This run uses the ASAP7 PDK with modified .lib files. The gates' delay, capacitance and power values were changed, so the results differ from those of the original ASAP7. The other PDK files (.lef, .gds, wire RC) are unchanged.

<file path="src/rtl/ram_port_arbiter_if.sv">
// Requester-side bus of the RAM port arbiter: one instance per requester.
interface ram_port_arbiter_if;
  localparam int unsigned ADDR_W = 8;
  localparam int unsigned DATA_W = 8;

  logic              req;
  logic              we;
  logic [ADDR_W-1:0] addr;
  logic [DATA_W-1:0] wdata;
  logic              gnt;
  logic              rvalid;
  logic [DATA_W-1:0] rdata;

  modport master (output req, we, addr, wdata, input gnt, rvalid, rdata);
  modport slave  (input req, we, addr, wdata, output gnt, rvalid, rdata);
endinterface

</file>
<file path="src/rtl/ram_port_arbiter.sv">
// Round-robin arbiter with burst cap sharing one synchronous RAM port between
// two requesters; returns read data to the issuing requester two cycles after grant.
module ram_port_arbiter #(
  parameter int unsigned MAX_BURST = 4
) (
  input  logic                clk,
  input  logic                rst,
  ram_port_arbiter_if.slave   port0,
  ram_port_arbiter_if.slave   port1,
  output logic                ram_we,
  output logic [7:0]          ram_addr,
  output logic [7:0]          ram_wd,
  input  logic [7:0]          ram_dout
);
  localparam int unsigned CNT_W  = 4;
  localparam int unsigned ADDR_W = 8;
  localparam int unsigned DATA_W = 8;
  localparam logic [CNT_W-1:0] BURST_MAX = CNT_W'(MAX_BURST);

  logic              owner;
  logic [CNT_W-1:0]  burst_cnt;
  logic              rd_pend;
  logic              rd_id;
  logic [ADDR_W-1:0] last_addr;
  logic [DATA_W-1:0] last_wd;
  logic              rvalid0_q, rvalid1_q;
  logic [DATA_W-1:0] rdata0_q, rdata1_q;

  logic              grant;
  logic              winner;
  logic              win_we;
  logic [ADDR_W-1:0] win_addr;
  logic [DATA_W-1:0] win_wd;

  // Winner selection: owner keeps the port under contention until its burst cap.
  always_comb begin
    grant  = 1'b0;
    winner = owner;
    if (!rst) begin
      case ({port1.req, port0.req})
        2'b01:   begin grant = 1'b1; winner = 1'b0; end
        2'b10:   begin grant = 1'b1; winner = 1'b1; end
        2'b11:   begin
          grant  = 1'b1;
          winner = (burst_cnt < BURST_MAX) ? owner : ~owner;
        end
        default: begin grant = 1'b0; winner = owner; end
      endcase
    end
  end

  // RAM port mux and grants; address/data hold the last grant when idle.
  always_comb begin
    win_we    = winner ? port1.we    : port0.we;
    win_addr  = winner ? port1.addr  : port0.addr;
    win_wd    = winner ? port1.wdata : port0.wdata;
    ram_we    = grant & win_we;
    ram_addr  = grant ? win_addr : last_addr;
    ram_wd    = grant ? win_wd   : last_wd;
    port0.gnt = grant & ~winner;
    port1.gnt = grant &  winner;
  end

  // Ownership and saturating burst counter; an idle cycle clears the burst.
  always_ff @(posedge clk or posedge rst) begin
    if (rst) begin
      owner     <= 1'b0;
      burst_cnt <= '0;
      last_addr <= '0;
      last_wd   <= '0;
    end else if (grant) begin
      last_addr <= win_addr;
      last_wd   <= win_wd;
      if (winner == owner) begin
        burst_cnt <= (burst_cnt < BURST_MAX) ? burst_cnt + CNT_W'(1) : BURST_MAX;
      end else begin
        owner     <= winner;
        burst_cnt <= CNT_W'(1);
      end
    end else begin
      burst_cnt <= '0;
    end
  end

  // Read-return pipeline: capture ram_dout one cycle after a read grant.
  always_ff @(posedge clk or posedge rst) begin
    if (rst) begin
      rd_pend   <= 1'b0;
      rd_id     <= 1'b0;
      rvalid0_q <= 1'b0;
      rvalid1_q <= 1'b0;
      rdata0_q  <= '0;
      rdata1_q  <= '0;
    end else begin
      rd_pend   <= grant & ~win_we;
      rd_id     <= winner;
      rvalid0_q <= rd_pend & ~rd_id;
      rvalid1_q <= rd_pend &  rd_id;
      if (rd_pend && !rd_id) rdata0_q <= ram_dout;
      if (rd_pend &&  rd_id) rdata1_q <= ram_dout;
    end
  end

  assign port0.rvalid = rvalid0_q;
  assign port0.rdata  = rdata0_q;
  assign port1.rvalid = rvalid1_q;
  assign port1.rdata  = rdata1_q;

endmodule

</file>
<file path="src/flat_wrapper.sv">
// flat-port wrapper written by rule: the top's interface ports become plain ports
module ram_port_arbiter_flat 
#(
  parameter int unsigned MAX_BURST = 4
)
  (clk, rst, ram_we, ram_addr, ram_wd, ram_dout, port0_req, port0_we, port0_addr, port0_wdata, port0_gnt, port0_rvalid, port0_rdata, port1_req, port1_we, port1_addr, port1_wdata, port1_gnt, port1_rvalid, port1_rdata);
  ram_port_arbiter_if port0_i ();
  ram_port_arbiter_if port1_i ();
  input  logic clk;
  input  logic rst;
  output logic ram_we;
  output logic [7:0] ram_addr;
  output logic [7:0] ram_wd;
  input  logic [7:0] ram_dout;
  input wire logic [$bits(port0_i.req)-1:0] port0_req;
  input wire logic [$bits(port0_i.we)-1:0] port0_we;
  input wire logic [$bits(port0_i.addr)-1:0] port0_addr;
  input wire logic [$bits(port0_i.wdata)-1:0] port0_wdata;
  output wire logic [$bits(port0_i.gnt)-1:0] port0_gnt;
  output wire logic [$bits(port0_i.rvalid)-1:0] port0_rvalid;
  output wire logic [$bits(port0_i.rdata)-1:0] port0_rdata;
  input wire logic [$bits(port1_i.req)-1:0] port1_req;
  input wire logic [$bits(port1_i.we)-1:0] port1_we;
  input wire logic [$bits(port1_i.addr)-1:0] port1_addr;
  input wire logic [$bits(port1_i.wdata)-1:0] port1_wdata;
  output wire logic [$bits(port1_i.gnt)-1:0] port1_gnt;
  output wire logic [$bits(port1_i.rvalid)-1:0] port1_rvalid;
  output wire logic [$bits(port1_i.rdata)-1:0] port1_rdata;
  assign port0_i.req = port0_req;
  assign port0_i.we = port0_we;
  assign port0_i.addr = port0_addr;
  assign port0_i.wdata = port0_wdata;
  assign port0_gnt = port0_i.gnt;
  assign port0_rvalid = port0_i.rvalid;
  assign port0_rdata = port0_i.rdata;
  assign port1_i.req = port1_req;
  assign port1_i.we = port1_we;
  assign port1_i.addr = port1_addr;
  assign port1_i.wdata = port1_wdata;
  assign port1_gnt = port1_i.gnt;
  assign port1_rvalid = port1_i.rvalid;
  assign port1_rdata = port1_i.rdata;
  ram_port_arbiter #(.MAX_BURST(MAX_BURST)) u_core (.clk(clk), .rst(rst), .port0(port0_i), .port1(port1_i), .ram_we(ram_we), .ram_addr(ram_addr), .ram_wd(ram_wd), .ram_dout(ram_dout));
endmodule
</file>
<file path="config.mk">
export PLATFORM = asap7
export DESIGN_NAME = ram_port_arbiter_flat
export DESIGN_NICKNAME = d
export VERILOG_FILES = /design/src/rtl/ram_port_arbiter_if.sv /design/src/rtl/ram_port_arbiter.sv /design/src/flat_wrapper.sv
export SDC_FILE = /design/constraint.sdc
export NUM_CORES = 1
export LEC_CHECK = 0
export BUFFER_PORTS_ARGS = -buffer_cell BUFx2_ASAP7_75t_R
export CAP_MARGIN = 0
export CORE_UTILIZATION = 51
export CORNER = WC
export CTS_CLUSTER_SIZE = 28
export DETAILED_ROUTE_END_ITERATION = 7
export MAX_ROUTING_LAYER = M5
export PLACE_DENSITY = 0.82
export SKIP_CTS_REPAIR_TIMING = 1
export SLEW_MARGIN = 20
export SYNTH_ARGS = -nofsm -noshare
export SYNTH_HDL_FRONTEND = slang
export SYNTH_SLANG_ARGS = --single-unit
export WC_NLDM_LIB_FILES = /design/modified/asap7sc7p5t_AO_RVT_SS_nldm_211120.lib /design/modified/asap7sc7p5t_INVBUF_RVT_SS_nldm_220122.lib /design/modified/asap7sc7p5t_OA_RVT_SS_nldm_211120.lib /design/modified/asap7sc7p5t_SIMPLE_RVT_SS_nldm_211120.lib /design/modified/asap7sc7p5t_SEQ_RVT_SS_nldm_220123.lib
</file>
<file path="constraint.sdc">
# times in ps, capacitances in fF
create_clock -name clk -period 360 [get_ports clk]
set_input_delay 54 -clock clk [delete_from_list [all_inputs] [get_ports clk]]
set_output_delay 54 -clock clk [all_outputs]
set_load 5 [all_outputs]
</file>
<file path="asap7_excerpts/config.mk">
# From asap7/config.mk (excerpt)
# A value set with ?= is a default, which the design's own settings replace.
export DONT_USE_CELLS          = *x1p*_ASAP7* *xp*_ASAP7*
export DONT_USE_CELLS          += SDF* ICG*
export IO_PLACER_H             ?= M4
export IO_PLACER_V             ?= M5
export PLACE_DENSITY ?= 0.60
export MIN_ROUTING_LAYER       ?= M2
export MIN_CLK_ROUTING_LAYER   ?= M4
export MAX_ROUTING_LAYER       ?= M7
</file>
<file path="asap7_excerpts/tech.lef">
# From asap7/lef/asap7_tech_1x_201209.lef (excerpt)
LAYER M1
  TYPE ROUTING ;
  DIRECTION VERTICAL ;
  PITCH 0.036 ;
  WIDTH 0.018 ;
END M1
LAYER M2
  TYPE ROUTING ;
  DIRECTION HORIZONTAL ;
  WIDTH 0.018 ;
  PITCH 0.045 0.036 ;
END M2
LAYER M3
  TYPE ROUTING ;
  DIRECTION VERTICAL ;
  PITCH 0.036 ;
  WIDTH 0.018 ;
END M3
LAYER M4
  TYPE ROUTING ;
  DIRECTION HORIZONTAL ;
  PITCH 0.048 ;
  WIDTH 0.024 ;
END M4
LAYER M5
  TYPE ROUTING ;
  DIRECTION VERTICAL ;
  PITCH 0.048 ;
  WIDTH 0.024 ;
END M5
LAYER M6
  TYPE ROUTING ;
  DIRECTION HORIZONTAL ;
  PITCH 0.064 ;
  WIDTH 0.032 ;
END M6
LAYER M7
  TYPE ROUTING ;
  DIRECTION VERTICAL ;
  PITCH 0.064 ;
  WIDTH 0.032 ;
  TYPE ROUTING ;
  DIRECTION VERTICAL ;
END M7
# From asap7/lef/asap7sc7p5t_28_R_1x_220121a.lef (excerpt)
SITE asap7sc7p5t
  CLASS CORE ;
  SIZE 0.054 BY 0.270 ;
END asap7sc7p5t
</file>
<file path="asap7_excerpts/setRC.tcl">
# From asap7/setRC.tcl (excerpt)
# Resistance in kohm and capacitance in fF, per um of wire. Final timing uses extracted values instead.
set_layer_rc -layer M2 -resistance 4.62311E-02 -capacitance 1.84542E-01
set_layer_rc -layer M3 -resistance 3.63251E-02 -capacitance 1.53955E-01
set_layer_rc -layer M4 -resistance 2.03083E-02 -capacitance 1.89434E-01
set_layer_rc -layer M5 -resistance 1.93005E-02 -capacitance 1.71593E-01
set_layer_rc -layer M6 -resistance 1.18619E-02 -capacitance 1.76146E-01
set_layer_rc -layer M7 -resistance 1.25311E-02 -capacitance 1.47030E-01
set_wire_rc -signal -resistance 3.23151E-02 -capacitance 1.73323E-01
set_wire_rc -clock -resistance 5.13971E-02 -capacitance 1.44549E-01
</file>
<file path="asap7_excerpts/modified/cells.lib">
/* Modified .lib (not the original ASAP7 values) */
/* An excerpt, not the whole library; the values are the modified ones that the flow read. Cells:
   for some kinds of gate, the type with the most instances after synthesis of the first run. It
   also covers part of the worst setup path after synthesis of the first run. Delay tables are given
   for some arcs of that path, cut to the rows and columns near its slews and loads. Where several
   tables fit an arc's edges, the slowest sets its delay; tables that set no delay on this path are
   left out. Further tables are examples, with their first few index points only. Units and nominal
   conditions, the same in each file, are given once. Everything else is left out. */
/* /design/modified/asap7sc7p5t_AO_RVT_SS_nldm_211120.lib (modified) */
library (asap7sc7p5t_AO_RVT_SS_nldm_211120) {
  delay_model : table_lookup;
  capacitive_load_unit (1,ff);
  leakage_power_unit : "1pW";
  time_unit : "1ps";
  voltage_unit : "1V";
  nom_voltage : 0.63;
  lu_table_template (delay_template_7x7_x1) {
    variable_1 : input_net_transition;
    variable_2 : total_output_net_capacitance;
  }
  power_lut_template (power_template_7x7_x1) {
    variable_1 : input_transition_time;
    variable_2 : total_output_net_capacitance;
  }
  cell (AO221x1_ASAP7_75t_R) {
    area : 0.1458;
    leakage_power () {
      value : 1381.86;
    }
    pin (Y) {
      direction : output;
      function : "(A1 * A2) + (B1 * B2) + (C)";
      max_capacitance : 46.08;
      internal_power () {
        related_pin : "C";
        when : "(!A1 * !A2 * !B1 * !B2)";
        rise_power (power_template_7x7_x1) {
          index_1 ("5, 10, 20");
          index_2 ("0.72, 1.44");
          values ( \
            "0.105317, 0.10895", \
            "0.103644, 0.107368", \
            "0.0997772, 0.102905" \
          );
        }
      }
    }
    pin (A1) {
      direction : input;
      capacitance : 0.445898;
    }
    pin (A2) {
      direction : input;
      capacitance : 0.412761;
    }
    pin (B1) {
      direction : input;
      capacitance : 0.493329;
    }
    pin (B2) {
      direction : input;
      capacitance : 0.460082;
    }
    pin (C) {
      direction : input;
      capacitance : 0.456853;
    }
  }
  cell (AO22x1_ASAP7_75t_R) {
    area : 0.13122;
    pin (Y) {
      direction : output;
      function : "(A1 * A2) + (B1 * B2)";
      max_capacitance : 46.08;
      timing () {
        related_pin : "B1";
        timing_sense : positive_unate;
        timing_type : combinational;
        when : "(!A1 * A2 * B2)";
        cell_rise (delay_template_7x7_x1) {
          index_1 ("10, 20");
          index_2 ("0.72, 1.44");
          values ( \
            "24.7355, 29.2591", \
            "26.7364, 31.2534" \
          );
        }
      }
    }
    pin (A1) {
      direction : input;
      capacitance : 0.354363;
    }
    pin (A2) {
      direction : input;
      capacitance : 0.388293;
    }
    pin (B1) {
      direction : input;
      capacitance : 0.377206;
    }
    pin (B2) {
      direction : input;
      capacitance : 0.403289;
    }
  }
}
/* /design/modified/asap7sc7p5t_INVBUF_RVT_SS_nldm_220122.lib (modified) */
library (asap7sc7p5t_INVBUF_RVT_SS_nldm_211120) {
  lu_table_template (delay_template_7x7_x1) {
    variable_1 : input_net_transition;
    variable_2 : total_output_net_capacitance;
  }
  power_lut_template (power_template_7x7_x1) {
    variable_1 : input_transition_time;
    variable_2 : total_output_net_capacitance;
  }
  cell (BUFx2_ASAP7_75t_R) {
    area : 0.0729;
    leakage_power () {
      value : 1131.54;
    }
    pin (Y) {
      direction : output;
      function : "A";
      max_capacitance : 92.16;
      timing () {
        related_pin : "A";
        timing_sense : positive_unate;
        timing_type : combinational;
        cell_rise (delay_template_7x7_x1) {
          index_1 ("5, 10, 20");
          index_2 ("1.44, 2.88");
          values ( \
            "20.502, 24.952", \
            "22.0955, 26.5655", \
            "25.1135, 29.5431" \
          );
        }
      }
      internal_power () {
        related_pin : "A";
        rise_power (power_template_7x7_x1) {
          index_1 ("5, 10, 20");
          index_2 ("1.44, 2.88, 5.76");
          values ( \
            "0.22868, 0.239096, 0.247247", \
            "0.225518, 0.235585, 0.243823", \
            "0.218563, 0.227093, 0.235791" \
          );
        }
      }
    }
    pin (A) {
      direction : input;
      capacitance : 0.49637;
    }
  }
  cell (INVx1_ASAP7_75t_R) {
    area : 0.04374;
    leakage_power () {
      value : 572.798;
    }
    pin (Y) {
      direction : output;
      function : "!A";
      max_capacitance : 46.08;
      timing () {
        related_pin : "A";
        timing_sense : negative_unate;
        timing_type : combinational;
        cell_rise (delay_template_7x7_x1) {
          index_1 ("5, 10, 20");
          index_2 ("23.04, 46.08");
          values ( \
            "114.533, 224.863", \
            "115.853, 226.199", \
            "118.587, 228.77" \
          );
        }
      }
    }
    pin (A) {
      direction : input;
      capacitance : 0.410924;
    }
  }
}
/* /design/modified/asap7sc7p5t_OA_RVT_SS_nldm_211120.lib (modified) */
library (asap7sc7p5t_OA_RVT_SS_nldm_211120) {
  lu_table_template (delay_template_7x7_x1) {
    variable_1 : input_net_transition;
    variable_2 : total_output_net_capacitance;
  }
  cell (OA21x2_ASAP7_75t_R) {
    area : 0.10206;
    leakage_power () {
      value : 1821.85;
    }
    pin (Y) {
      direction : output;
      function : "(A1 * B) + (A2 * B)";
      max_capacitance : 92.16;
      timing () {
        related_pin : "A1";
        timing_sense : positive_unate;
        timing_type : combinational;
        cell_rise (delay_template_7x7_x1) {
          index_1 ("5, 10");
          index_2 ("1.44, 2.88, 5.76");
          values ( \
            "25.0638, 29.8796, 38.2851", \
            "26.3346, 31.157, 39.5653" \
          );
        }
      }
    }
    pin (A1) {
      direction : input;
      capacitance : 0.420664;
    }
    pin (A2) {
      direction : input;
      capacitance : 0.445198;
    }
    pin (B) {
      direction : input;
      capacitance : 0.435919;
    }
  }
}
/* /design/modified/asap7sc7p5t_SIMPLE_RVT_SS_nldm_211120.lib (modified) */
library (asap7sc7p5t_SIMPLE_RVT_SS_nldm_211120) {
  lu_table_template (delay_template_7x7_x1) {
    variable_1 : input_net_transition;
    variable_2 : total_output_net_capacitance;
  }
  cell (AND2x2_ASAP7_75t_R) {
    area : 0.08748;
    pin (Y) {
      direction : output;
      function : "(A * B)";
      max_capacitance : 92.16;
      timing () {
        related_pin : "B";
        timing_sense : positive_unate;
        timing_type : combinational;
        cell_rise (delay_template_7x7_x1) {
          index_1 ("10, 20, 40");
          index_2 ("2.88, 5.76, 11.52");
          values ( \
            "23.314, 29.901, 42.3813", \
            "25.4291, 32.039, 44.4933", \
            "29.5666, 36.1621, 48.6101" \
          );
        }
      }
    }
    pin (A) {
      direction : input;
      capacitance : 0.362472;
    }
    pin (B) {
      direction : input;
      capacitance : 0.397214;
    }
  }
  cell (AND3x1_ASAP7_75t_R) {
    area : 0.08748;
    leakage_power () {
      value : 1145.93;
    }
    pin (Y) {
      direction : output;
      function : "(A * B * C)";
      max_capacitance : 46.08;
      timing () {
        related_pin : "A";
        timing_sense : positive_unate;
        timing_type : combinational;
        cell_rise (delay_template_7x7_x1) {
          index_1 ("80, 160, 320");
          index_2 ("0.72, 1.44");
          values ( \
            "33.8277, 37.7952", \
            "42.3763, 46.4467", \
            "54.9171, 59.3547" \
          );
        }
      }
    }
    pin (A) {
      direction : input;
      capacitance : 0.444421;
    }
    pin (B) {
      direction : input;
      capacitance : 0.414018;
    }
    pin (C) {
      direction : input;
      capacitance : 0.413378;
    }
  }
  cell (NAND2x1_ASAP7_75t_R) {
    area : 0.08748;
    leakage_power () {
      value : 877.114;
    }
    pin (Y) {
      direction : output;
      function : "(!A) + (!B)";
      max_capacitance : 46.08;
      timing () {
        related_pin : "A";
        timing_sense : negative_unate;
        timing_type : combinational;
        cell_rise (delay_template_7x7_x1) {
          index_1 ("5, 10");
          index_2 ("0.72, 1.44, 2.88");
          values ( \
            "10.1145, 13.3216, 19.6008", \
            "11.2254, 14.4601, 20.7654" \
          );
        }
      }
    }
    pin (A) {
      direction : input;
      capacitance : 0.712172;
    }
    pin (B) {
      direction : input;
      capacitance : 0.711822;
    }
  }
  cell (NOR2x1_ASAP7_75t_R) {
    area : 0.08748;
    leakage_power () {
      value : 770.942;
    }
    pin (Y) {
      direction : output;
      function : "(!A * !B)";
      max_capacitance : 46.08;
      timing () {
        related_pin : "A";
        timing_sense : negative_unate;
        timing_type : combinational;
        cell_rise (delay_template_7x7_x1) {
          index_1 ("5, 10");
          index_2 ("0.72, 1.44, 2.88");
          values ( \
            "8.78516, 11.7147, 17.5099", \
            "9.81338, 12.7647, 18.5837" \
          );
        }
      }
    }
    pin (A) {
      direction : input;
      capacitance : 0.78037;
    }
    pin (B) {
      direction : input;
      capacitance : 0.793193;
    }
  }
  cell (OR3x1_ASAP7_75t_R) {
    area : 0.08748;
    leakage_power () {
      value : 1309.9;
    }
    pin (Y) {
      direction : output;
      function : "(A) + (B) + (C)";
      max_capacitance : 46.08;
      timing () {
        related_pin : "A";
        timing_sense : positive_unate;
        timing_type : combinational;
        cell_rise (delay_template_7x7_x1) {
          index_1 ("5, 10");
          index_2 ("0.72, 1.44, 2.88");
          values ( \
            "12.128, 15.2005, 21.0879", \
            "13.2275, 16.315, 22.2302" \
          );
        }
      }
    }
    pin (A) {
      direction : input;
      capacitance : 0.433851;
    }
    pin (B) {
      direction : input;
      capacitance : 0.403613;
    }
    pin (C) {
      direction : input;
      capacitance : 0.404025;
    }
  }
  cell (TIEHIx1_ASAP7_75t_R) {
    area : 0.04374;
    leakage_power () {
      value : 0.82382;
    }
    pin (H) {
      direction : output;
      function : "1";
    }
  }
  cell (XNOR2x1_ASAP7_75t_R) {
    area : 0.17496;
    leakage_power () {
      value : 3689.23;
    }
    pin (Y) {
      direction : output;
      function : "(A * B) + (!A * !B)";
      max_capacitance : 46.08;
      timing () {
        related_pin : "A";
        timing_sense : positive_unate;
        timing_type : combinational;
        when : "B";
        cell_rise (delay_template_7x7_x1) {
          index_1 ("5, 10, 20");
          index_2 ("0.72, 1.44, 2.88");
          values ( \
            "19.1935, 21.5062, 25.2968", \
            "20.1692, 22.4281, 26.3576", \
            "22.5038, 24.6795, 28.5168" \
          );
        }
      }
    }
    pin (A) {
      direction : input;
      capacitance : 0.989101;
    }
    pin (B) {
      direction : input;
      capacitance : 0.995363;
    }
  }
}
/* /design/modified/asap7sc7p5t_SEQ_RVT_SS_nldm_220123.lib (modified) */
library (asap7sc7p5t_SEQ_RVT_SS_nldm_220123) {
  lu_table_template (delay_template_7x7) {
    variable_1 : input_net_transition;
    variable_2 : total_output_net_capacitance;
  }
  power_lut_template (passive_power_template_7x1) {
    variable_1 : input_transition_time;
  }
  cell (DFFASRHQNx1_ASAP7_75t_R) {
    area : 0.37908;
    leakage_power () {
      value : 2242.46;
    }
    pin (QN) {
      direction : output;
      function : "IQN";
      max_capacitance : 46.08;
      timing () {
        related_pin : "CLK";
        timing_sense : non_unate;
        timing_type : rising_edge;
        cell_rise (delay_template_7x7) {
          index_1 ("5, 10, 20");
          index_2 ("0.72, 1.44");
          values ( \
            "57.3124, 63.4918", \
            "58.7124, 64.9029", \
            "61.5383, 67.7348" \
          );
        }
      }
    }
    pin (CLK) {
      direction : input;
      capacitance : 0.433982;
      internal_power () {
        when : "(!D * !RESETN * !SETN * !QN)";
        rise_power (passive_power_template_7x1) {
          index_1 ("5, 10, 20");
          values ( \
            "0.295053, 0.292867, 0.289406" \
          );
        }
      }
    }
    pin (D) {
      direction : input;
      capacitance : 0.527811;
    }
    pin (RESETN) {
      direction : input;
      capacitance : 0.704025;
    }
    pin (SETN) {
      direction : input;
      capacitance : 1.02641;
    }
    ff (IQN,IQNN) {
      clear : "!SETN";
      clocked_on : "CLK";
      next_state : "!D";
      preset : "!RESETN";
    }
  }
}
</file>
The following results are with the modified .lib, not the original.
* Word level (Yosys, flattened, before mapping)
Index checks and enable logic that the tools add are counted.
Storage, ports and cells: logic and storage cells 45, bits in registers 41, output and inout port bits 37, bits of input ports 46
Operators by class: reduce and logical (&&, ||, !) cells 5, muxes and demuxes 13, $lt $le $gt $ge 1, bitwise operators 11, $add $sub $neg 1, equal/unequal tests 4
Operators by type and width (number):
- $mux 8 | 4
- $mux 4 | 3
- $and 1x1->1 | 6
- $mux 1 | 5
- $not 1->1 | 5
- $add 4x1->4 const B | 1
- $eq 2x2->1 const B | 2
- $lt 4x3->1 const B | 1
- $pmux 1 s3 | 1
- $reduce_or 3->1 | 1
- $eq 2x1->1 const B | 1
- $logic_and 1x1->1 | 2
- $reduce_and 2->1 | 1
- $eq 1x1->1 | 1
- $logic_not 1->1 | 1

* Longest topological paths before layout
Gate-level depths: netlist of the first run.
depth after elaboration 7, gate-level depth with buffers 6, gate-level depth less buffers 4

* Worst setup path after synthesis of the first run
No wires, ideal clock.
path kind input to output, start point input rst, end point output ram_we, stages on the path 4, arrival time 309.0 ps, slack -3.0 ps, data required time 306.0 ps, buffers on the path 0, cells stage by stage INVx1 > AND3x1 > AO22x1 > AND2x2
Between the ends: cells in the longest elaborated chain, start to end 3, elaborated cells between the ends (all ways) 4, those cells by class 3 x mux; 1 x bitwise
Ends and longest elaborated chain:
- start: declaration | line flat_wrapper.sv:10 | input logic rst;
- $mux 1 | line ram_port_arbiter.sv:39 | if (!rst) begin
- $mux 1 | line ram_port_arbiter.sv:54 | win_we = winner ? port1.we : port0.we;
- $and 1x1->1 * | line ram_port_arbiter.sv:57 | ram_we = grant & win_we;
- end: declaration | line flat_wrapper.sv:11 | output logic ram_we;
Mark *: on every way between the ends. The rest lies on a longest branch, timed or not.

* Worst setup path in the final report of the first run
start point register u_core.owner, end point output ram_addr[6]
Between the ends: cells in the longest elaborated chain, start to end 6
Ends and longest elaborated chain:
- start: declaration | line ram_port_arbiter.sv:20 | logic owner;
- start signal: assignment | line ram_port_arbiter.sv:77 | owner <= winner;
- $not 1->1 | line ram_port_arbiter.sv:45 | winner = (burst_cnt < BURST_MAX) ? owner : ~owner;
- $mux 1 | line ram_port_arbiter.sv:45
- $pmux 1 s3 | line ram_port_arbiter.sv:40 | case ({port1.req, port0.req})
- $mux 1 * | line ram_port_arbiter.sv:39
- $mux 8 * | line ram_port_arbiter.sv:55 | win_addr = winner ? port1.addr : port0.addr;
- $mux 8 *
- end: declaration | line flat_wrapper.sv:12 | output logic [7:0] ram_addr;
Marked as above.

* Cells and area after synthesis of the first run, for the excerpt's cell types
Instances and area:
- DFFASRHQNx1 | number 40, area of all instances 15.163 sq um
- INVx1 | number 39, area of all instances 1.706 sq um
- BUFx2 | number 25, area of all instances 1.822 sq um
- AND3x1 | number 19, area of all instances 1.662 sq um
- OA21x2 | number 17, area of all instances 1.735 sq um
- AO221x1 | number 16, area of all instances 2.333 sq um
- OR3x1 | number 8, area of all instances 0.700 sq um
- NAND2x1 | number 3, area of all instances 0.262 sq um
- NOR2x1 | number 3, area of all instances 0.262 sq um
- XNOR2x1 | number 2, area of all instances 0.350 sq um
- AO22x1 | number 1, area of all instances 0.131 sq um
- AND2x2 | number 1, area of all instances 0.087 sq um
- TIEHIx1 | number 1, area of all instances 0.044 sq um
- types not in the excerpt (10) | number 26, area of all instances 2.799 sq um
- total | number 201, area of all instances 29.058 sq um

* Slew, load and delay along the worst setup path after synthesis of the first run
No wires, ideal clock.
Start of the path: path kind input to output, input arrival 54.0 ps
Arc by arc:
- INVx1 | pins A -> Y, transitions fall -> rise, input slew 0.0 ps, fanout 43, output load 29.35 fF, arc delay 143.4 ps, output arrival 197.4 ps
- AND3x1 | pins A -> Y, transitions rise -> rise, input slew 313.1 ps, fanout 1, output load 0.38 fF, arc delay 52.3 ps, output arrival 249.7 ps
- AO22x1 | pins B1 -> Y, transitions rise -> rise, input slew 15.9 ps, fanout 2, output load 1.19 fF, arc delay 28.9 ps, output arrival 278.5 ps
- AND2x2 | pins B -> Y, transitions rise -> rise, input slew 21.0 ps, fanout 1, output load 5.00 fF, arc delay 30.5 ps, output arrival 309.0 ps
At the end point: arrival time 309.0 ps, data required time 306.0 ps, slack -3.0 ps

The following results are with the modified .lib, not the original.
==> results.md, run 1 <==
* Status: finished with violations
* Failing checks: negative setup slack
* GR Util All Layers at 0.108
* Max clock buf depth at 2
* CTS tree: done
* Switching Share at 0.270
* CP Class: register to output port
* Reg2Reg Setup Slack at 85 ps
* Worst-case clock skew at 6.09 ps
* Placer Congestion at 0.564
* Slew @ Worst Pin at 154 ps
* Non-filler cells, final at 365
* Clock root cell: BUFx2
* Final hold vios at 0
* Tmin final at 392 ps
* Max Fclk at 2.55 GHz
* Seq pwr share at 0.395
* Adder-Cell Fraction of Synth Area at 0
* Via-per-instance ratio at 5.98
* Arrival @ worst endpoint at 338 ps
* H-Tree Depth at 2
* Die area at 91.2 um^2
* Fin area at 38.1 um^2
* Maximum vdd drop at 3.50 mV
* Die height at 9.55 um
* Fin nets at 356
* DP Area at 36.3 um^2
* Crit Path Max Fanout at 12
* CORE AREA at 54.7 um^2
* RSZ-0062 raised after global routing: yes
* Static leakage at 226 nW
* Post-synthesis xor/xnor area fraction at 0.0176
* Largest family of logic cells by synthesized area: compound AO/OA/AOI/OAI gates
* R2R depth at 6
* Switching Power at 116 uW
* Vias in the first global route at 2097
* DRT Pass-1 Iters at 3
* Overflow after GRT at 0
* Comb pwr share at 0.382
* Clk pwr share at 0.223
* Yosys warning count at 1
* # port buffers at 82
* Seq/Total Area, Yosys at 0.522
* First-pass GRT wire length at 939 um
* Library cells used by synthesis at 23
* Util after Layout at 0.697
* Largest net degree at the start of global routing at 42
* CTS sink count at 40
* Post-DP HPWL at 460 um
* Syn Inst Count at 201
* DRT antenna net count at 0
* Number of CTS-inserted buffers at 5
* Setup crit end kind: output port
* Cells after DPL at 350
* Pwr per Cell Area at 11300 mW/mm^2
* Compound-cell area share of the yosys netlist at 0.201
* Area Growth Syn to Fin at 31.2%
* Hold Path Depth at 2
* Row count at 27
* Initial DRC count at 79
* Latest clock arrival within the worst-skew pair at 65 ps
* Share of layout cells above drive strength 1 at 0.412
* Max Cap Viol at 0
* Drc violations at 0
* Critical Path Start Type: register
* Required time of the critical path at 306 ps
* Final setup violation count at 17
* Hold Path End: u_core.port0.rdata[4]$_DFFE_PP0P_
* Die W at 9.55 um
* Min-Delay Startpoint: ram_dout[4]
* I/O pin total at 83
* Slew HR at 0.518
* Wire length per cell at 1.64 um
* Internal at 313 uW
* Ant diodes at 0
* Final WS setup at -32.4 ps
* Starting density of the core at 0.531
* Post-synthesis simple-gate area fraction at 0.112
* Final Slew Violations at 0
* Period utilisation layout at 1.09
* Number of fill cells at 310
* R2R Path End: u_core.last_addr[2]$_DFF_PP0_
* Drt total wl at 599 um
* Flops & latches, synth at 40
* Routed via count at 2182
* Worst r2r src: u_core.owner$_DFFE_PP0P_
* Worst min-delay path class: primary input to register
* Synthesized area per cell at 0.145 um^2
* CTS clk-pin slew, worst paths at 50 ps
* Post-Syn Area at 29.1 um^2
==> synth_stat cells, drive strengths merged <==
cell type   n  share of area
AO221      16          0.080
OAI21       3          0.012
NOR2        3         0.0090
AO211       1         0.0080
DFFASRHQN  40           0.52
AO21        8          0.024
INV        41          0.063
AND4        1         0.0035
NAND2       3         0.0090
TIEHI       1         0.0015
XNOR2       2          0.012
AND3       19          0.057
OR3         8          0.024
BUF        30          0.084
XOR2        1         0.0055
OR2         2         0.0060
OA21       17          0.060
OA211       3          0.012
AO22        1         0.0045
AND2        1         0.0030
==> flip-flops by register name (all words and copies together) (netlist names) <==
name	cells
u_core.burst_cnt	3
u_core.last_addr	8
u_core.last_wd	8
u_core.owner	1
u_core.port0.rdata	8
u_core.port0.rvalid	1
u_core.port1.rdata	8
u_core.port1.rvalid	1
u_core.rd_id	1
u_core.rd_pend	1
==> power by group through the flow <==
stage | clock network, mW | logic [mW] | registers [mW]
finish | 0.0958 | 0.164 | 0.170
global route | 0.0994 | 0.169 | 0.171
CTS | 0.0955 | 0.156 | 0.170
detailed placement | 0 | 0.156 | 0.173
global placement | 0 | 0.155 | 0.173
floorplan | 0 | 0.130 | 0.171
==> cells by family after synthesis <==
family,count (synthesis)
xor gates and xnor gates,3
other,1
DFF,40
and+or+nand+nor,37
AOI/OAI and AO/OA,49
buffers and inverters,71
==> layer usage <==
metal | part of all wire | global-route usage | vias up | wire length [um]
M6 | 0 | - | 0 | 0
M4 | 0.12 | 0.0404 | 45 | 71
M7 | 0 | - | - | 0
M1 | - | - | 820 | -
M2 | 0.34 | 0.166 | 1147 | 202
M3 | 0.47 | 0.165 | 170 | 284
M5 | 0.068 | 0.0350 | 0 | 41
==> metrics by stage <==
stage	total power [mW]	TNS [ps]	hold slack (ps)	worst slack [ps]
floorplan	0.301	0	70.7	42.2
global placement	0.327	0	78.4	36.3
detailed placement	0.329	0	77.9	30.9
CTS	0.422	-725	10.7	-46.5
global route	0.439	-721	5.53	-44.3
finish	0.429	-508	10.7	-32.4
==> layout by cell type (no fill, tap or decap), types with 2 or more instances in the layout <==
| master | synthesis | final |
|---|---|---|
| AO21x1 | 8 | 8 |
| AO221x1 | 16 | 16 |
| DFFASRHQNx1 | 40 | 40 |
| OR2x2 | 2 | 2 |
| BUFx2 | 25 | 71 |
| OR3x1 | 8 | 8 |
| XNOR2x1 | 2 | 2 |
| OA211x2 | 3 | 3 |
| BUFx3 | 2 | 26 |
| NAND2x1 | 3 | 3 |
| TIEHIx1 | 1 | 40 |
| NOR2x1 | 3 | 3 |
| INVx1 | 39 | 39 |
| INVx2 | 2 | 3 |
| OA21x2 | 17 | 17 |
| AND3x1 | 19 | 19 |
| OAI21x1 | 3 | 3 |
==> layout make-up <==
| cell class | instances | area, um^2 | area share |
|---|---|---|---|
| clock inverter | 1 | 0.0437 | 0.00115 |
| clock buffer | 7 | 0.919 | 0.0241 |
| tie | 40 | 1.75 | 0.0459 |
| timing repair buffer | 93 | 7.23 | 0.190 |
| tap | 54 | 1.57 | 0.0413 |
| inverter | 41 | 1.84 | 0.0482 |
| multi-input combinational | 89 | 9.59 | 0.252 |
| sequential | 40 | 15.2 | 0.398 |
==> worst max-delay path: stages (launching register included) <==
cell,delay (ps)
DFFASRHQNx1,81
XNOR2x1,28
AO211x2,42
BUFx6f,31
AND3x1,17
AO221x1,40
BUFx3,32
==> worst max path at each step <==
stage / to / depth (start not counted) / startpoint
after CTS: ram_wd[7] / 6 / u_core.owner$_DFFE_PP0P_
final: ram_addr[6] / 6 / u_core.owner$_DFFE_PP0P_
after global routing: ram_addr[5] / 6 / u_core.owner$_DFFE_PP0P_
after detailed placement: ram_wd[3] / 6 / u_core.owner$_DFFE_PP0P_
after global placement: ram_we / 6 / u_core.owner$_DFFE_PP0P_
after floorplan: ram_wd[3] / 5 / u_core.owner$_DFFE_PP0P_
Note: power is estimated with default switching activity, not from simulation.
==> run 2: changes to the inputs <==
Settings changed: CORE_UTILIZATION 51 to 54, PLACE_DENSITY 0.82 to 0.86, SETUP_SLACK_MARGIN from default to 30.0, TNS_END_PERCENT from default to 100.
Clock period 360 ps to 470 ps, I/O delays scaled along.
The following results are with the modified .lib, not the original.
==> results.md, run 2 (synthesis gave the netlist of run 1 again) <==
* Cells along the critical path: XNOR2x1, AO211x2, INVx3, AO221x1, BUFx2
* Required time of the critical path at 400 ps (+94 ps)
* Slew HR at 0.514 (-0.00361)
* Routed via count at 2174 (-0.37%)
* Cells after DPL at 345 (-1.4%)
* Drc violations at 0 (unchanged)
* Overflow after GRT at 0 (unchanged)
* Fin nets at 350 (-1.7%)
* CP Class: register to output port
* Final WS setup at 42.6 ps (+75.0 ps)
* M2 wire length at 192 um (-5.0%)
* Commonest non-fill, non-tap cell in the layout: BUFx2
* Max Fclk at 2.34 GHz
* Worst-case clock skew at 6.63 ps (+0.537 ps)
* CTS sink count at 40 (unchanged)
* # port buffers at 82 (unchanged)
* DRT antenna net count at 0 (unchanged)
* Reg2Reg Setup Slack at 198 ps (+114 ps)
* Final setup violation count at 0 (-17)
* CORE AREA at 51.2 um^2 (-6.5%)
* Clock root cell: BUFx2
* Critical path startpoint: u_core.owner$_DFFE_PP0P_
* H-Tree Depth at 2 (unchanged)
* Critical Path Start Type: register
* Final hold vios at 0 (unchanged)
* Critical path depth at 5 (-1)
* Initial DRC count at 48 (-39%)
* Crit Path Max Fanout at 17 (+5)
* Slew @ Worst Pin at 155 ps (+1.15 ps)
* Period utilisation layout at 0.909
* Row count at 26 (-3.7%)
* DRT Pass-1 Iters at 4 (+1)
* Status: completed
* CTS clk-pin slew, worst paths at 50 ps (about the same)
* Drt total wl at 590 um (-1.5%)
* Placer Congestion at 0.597 (+5.8%)
* Die W at 9.34 um (-2.2%)
* Vias in the first global route at 1997 (-4.8%)
* Pwr per Cell Area at 8590 mW/mm^2 (-24%)
* DP Area at 35.9 um^2 (-1.0%)
* Setup crit end kind: output port
* M3 WL at 269 um (-5.3%)
* Latest clock arrival within the worst-skew pair at 66 ps (about the same)
* Setup_tns at 0 ps (+508 ps)
* Pre-CTS WS at 81.4 ps (+50.5 ps)
* Largest net degree at the start of global routing at 42 (unchanged)
* Tmin final at 427 ps
* Share of layout cells above drive strength 1 at 0.403 (-0.00830)
* CTS tree: done
* Util after Layout at 0.731 (+0.0345)
* Wire length per cell at 1.65 um (+0.70%)
* End point of the critical path: ram_addr[7]
* Starting density of the core at 0.568 (+0.0368)
* Post-DP HPWL at 441 um (-4.0%)
* Number of CTS-inserted buffers at 5 (unchanged)
* Maximum vdd drop at 3.29 mV (-6.1%)
* Worst r2r src: u_core.owner$_DFFE_PP0P_
* Non-filler cells, final at 357 (-2.2%)
* Max Cap Viol at 0 (unchanged)
* I/O pin total at 83 (unchanged)
* Hold slack at 27.7 ps (+17.0 ps)
* CP top delay family: compound AO/OA/AOI/OAI gates
* RSZ-0062 raised after global routing: no
* Arrival @ worst endpoint at 357 ps (+19 ps)
* Critical Path Max Stage Delay at 91 ps (+10 ps)
* R2R depth at 4 (-2)
* Area Growth Syn to Fin at 28.8%
* Static leakage at 216 nW (-4.3%)
* Final Slew Violations at 0 (unchanged)
* First-pass GRT wire length at 946 um (+0.75%)
* GR Util All Layers at 0.108 (+0.000236)
* Worst min-delay path class: primary input to register
* Power Total at 321 uW (-25%)
* Fin area at 37.4 um^2 (-1.8%)
* R2R Path End: u_core.last_addr[7]$_DFF_PP0_
* Max clock buf depth at 2 (unchanged)
* Commonest cells after routing, fill and taps aside: BUFx2 (87), DFFASRHQNx1 (40), TIEHIx1 (40)
* Die area at 87.1 um^2 (-4.4%)
* Slowest CP cell: DFFASRHQNx1
* Via-per-instance ratio at 6.09 (+1.9%)
* M4 Routed Length at 92 um (+30%)
* Ant diodes at 0 (unchanged)
* Die height at 9.34 um (-2.2%)
* Crit path buf inv count at 2 (unchanged)
## run 2: report_power, final
part / internal (mW) / switching (mW)
logic: 0.0625 / 0.0570
clock network: 0.0448 / 0.0272
registers: 0.124 / 0.00540
total: 0.232 / 0.0896
## run 2: final cells by class
class	instances	area, um^2
Clock buffer	6	0.802
Tie cell	40	1.75
Timing Repair Buffer	86	6.33
Inverter	41	1.85
Fill cell	267	13.8
Multi-Input combinational cell	90	9.83
Clock inverter	2	0.175
Sequential cell	40	15.2
Tap cell	52	1.52
## run 2: worst min-delay path by stage
stage,depth (start not counted),startpoint,endpoint,slack (ps)
after floorplan,1,u_core.owner$_DFFE_PP0P_,u_core.owner$_DFFE_PP0P_,79
after global placement,2,u_core.burst_cnt[1]$_DFF_PP0_,u_core.burst_cnt[2]$_DFF_PP0_,77
after detailed placement,2,u_core.port1.rdata[2]$_DFFE_PP0P_,u_core.port1.rdata[2]$_DFFE_PP0P_,78
after CTS,2,ram_dout[1],u_core.port0.rdata[1]$_DFFE_PP0P_,26
after global routing,2,ram_dout[1],u_core.port0.rdata[1]$_DFFE_PP0P_,22
final,2,ram_dout[1],u_core.port0.rdata[1]$_DFFE_PP0P_,28
## run 2: routing by layer
layer | global-route usage | share of wire | vias to the layer above
M6 | - | 0 | 0
M3 | 0.154 | 0.46 | 205
M1 | - | - | 811
M5 | 0.0323 | 0.061 | 0
M7 | - | 0 | -
M4 | 0.0422 | 0.16 | 46
M2 | 0.182 | 0.33 | 1112
==> run 3: changes to the inputs <==
Settings changed: CORE_UTILIZATION 54 to 51, PLACE_DENSITY 0.86 to 0.82.
Clock period 470 ps to 459 ps, I/O delays scaled along.
The following results are with the modified .lib, not the original.
==> results.md, run 3 (synthesis gave the netlist of run 1 again) <==
* Status: completed
* Fin area at 37.5 um^2 (+0.23%)
* H-Tree Depth at 2 (unchanged)
* GR Util All Layers at 0.103 (-0.00509)
* Critical path startpoint: u_core.owner$_DFFE_PP0P_
* Arrival @ worst endpoint at 349 ps (-7 ps)
* DP Area at 36.0 um^2 (+0.16%)
* First-pass GRT wire length at 917 um (-3.1%)
* DRT antenna net count at 0 (unchanged)
* Placer Congestion at 0.564 (-5.6%)
* Via-per-instance ratio at 6.00 (-1.5%)
* Worst min-delay path class: primary input to async pin
* Starting density of the core at 0.531 (-0.0368)
* Fin nets at 351 (+0.29%)
* Slew @ Worst Pin at 134 ps (-21.2 ps)
* Final setup violation count at 0 (unchanged)
* Drc violations at 0 (unchanged)
* Pwr per Cell Area at 8060 mW/mm^2 (-6.3%)
* Slowest CP cell: DFFASRHQNx1
* Post-DP HPWL at 446 um (+1.0%)
* Die area at 91.2 um^2 (+4.6%)
* Vias in the first global route at 2017 (+1.0%)
* Required time of the critical path at 390 ps (-9 ps)
* Row count at 27 (+3.8%)
* DRT Pass-1 Iters at 4 (unchanged)
* Cells along the critical path: XNOR2x1, AO211x2, INVx5, AO221x1, BUFx2
* CP Class: register to output port
* Max Fclk at 2.39 GHz
* Max clock buf depth at 2 (unchanged)
* Final hold vios at 0 (unchanged)
* Die height at 9.55 um (+2.3%)
* Cells after DPL at 347 (+0.58%)
* Static leakage at 217 nW (+0.13%)
* Wire length per cell at 1.64 um (-0.83%)
* CTS sink count at 40 (unchanged)
* RSZ-0062 raised after global routing: no
* Critical Path Start Type: register
* Drt total wl at 590 um (unchanged)
* Clock root cell: BUFx2
* Slew HR at 0.580 (+0.0662)
* Util after Layout at 0.685 (-0.0457)
* Non-filler cells, final at 360 (+0.84%)
* CTS clk-pin slew, worst paths at 48 ps (-2 ps)
* Commonest non-fill, non-tap cell in the layout: BUFx2
* CTS tree: done
* Final Slew Violations at 0 (unchanged)
* Die W at 9.55 um (+2.3%)
* Period utilisation layout at 0.911
* Critical Path Max Stage Delay at 95 ps (+4 ps)
* Initial DRC count at 47 (-2.1%)
* Routed via count at 2160 (-0.64%)
* I/O pin total at 83 (unchanged)
* Worst-case clock skew at 6.83 ps (+0.204 ps)
* Crit Path Max Fanout at 17 (unchanged)
* Overflow after GRT at 0 (unchanged)
* Number of CTS-inserted buffers at 5 (unchanged)
* Largest net degree at the start of global routing at 27 (-36%)
* Max Cap Viol at 0 (unchanged)
* Setup crit end kind: output port
* Power Total at 302 uW (-6.0%)
* CORE AREA at 54.7 um^2 (+6.9%)
* # port buffers at 82 (unchanged)
* Worst r2r src: u_core.owner$_DFFE_PP0P_
* Commonest cells after routing, fill and taps aside: BUFx2 (76), DFFASRHQNx1 (40), TIEHIx1 (40)
* Final WS setup at 40.7 ps (-1.86 ps)
* Maximum vdd drop at 1.58 mV (-52%)
* Pre-CTS WS at 71.5 ps (-9.95 ps)
* Latest clock arrival within the worst-skew pair at 66 ps (about the same)
* Ant diodes at 0 (unchanged)
* Tmin final at 418 ps
* Area Growth Syn to Fin at 29.1%
* Share of layout cells above drive strength 1 at 0.402 (-0.00132)
[run 3: changes by cell type in the layout (fill, tap and decap cells not counted), sizes merged]
cell / previous run / this run
INV: 43 / 44
AO211: 2 / 3
BUF: 92 / 91
[run 3: per-layer routing]
layer	wire length, um	vias up	track usage
M7	0	-	-
M6	0	0	-
M5	48	0	0.0417
M4	70	49	0.0367
M3	273	172	0.149
M2	198	1124	0.164
M1	-	815	-
[run 3: worst paths after layout]
path | endpoint | slack [ps] | cells after the start
worst max register to register | u_core.burst_cnt[1]$_DFF_PP0_ | 190 | 4
min in group clk | u_core.port0.rdata[6]$_DFFE_PP0P_ | 27 | 2
max in group asynchronous | u_core.burst_cnt[2]$_DFF_PP0_ | 320 | 3
worst max-delay path | ram_wd[0] | 41 | 5
worst min register to register | u_core.burst_cnt[2]$_DFF_PP0_ | 72 | 2
worst min-delay path | u_core.last_addr[0]$_DFF_PP0_ | 27 | 2
[run 3: final cells by class]
cell class	instances	area, um^2
Clock buffer	5	0.365
Clock inverter	3	0.219
Fill cell	309	17.2
Inverter	41	1.88
Multi-Input combinational cell	91	10.1
Sequential cell	40	15.2
Tap cell	54	1.57
Tie cell	40	1.75
Timing Repair Buffer	86	6.49
[run 3: where the power goes]
part,switching (mW),internal (mW)
clock network,0.0263,0.0178
logic,0.0585,0.0664
registers,0.00544,0.127
[run 3: stage by stage]
| stage | setup TNS [ps] | hold WS [ps] |
|---|---|---|
| 6_report | 0 | 27.0 |
| 5_1_grt | 0 | 21.4 |
| 4_1_cts | -125 | 21.7 |
| 3_5_place_dp | 0 | 77.3 |
| 3_3_place_gp | 0 | 76.9 |
| 2_1_floorplan | 0 | 78.9 |
[run 3: critical path: cells and delay by family (launching register included)]
kind                   cells  cell delay (ps)
buffers and inverters      2               56
flip-flops                 1               95
XOR/XNOR                   1               36
AO/OA/AOI/OAI              2               94
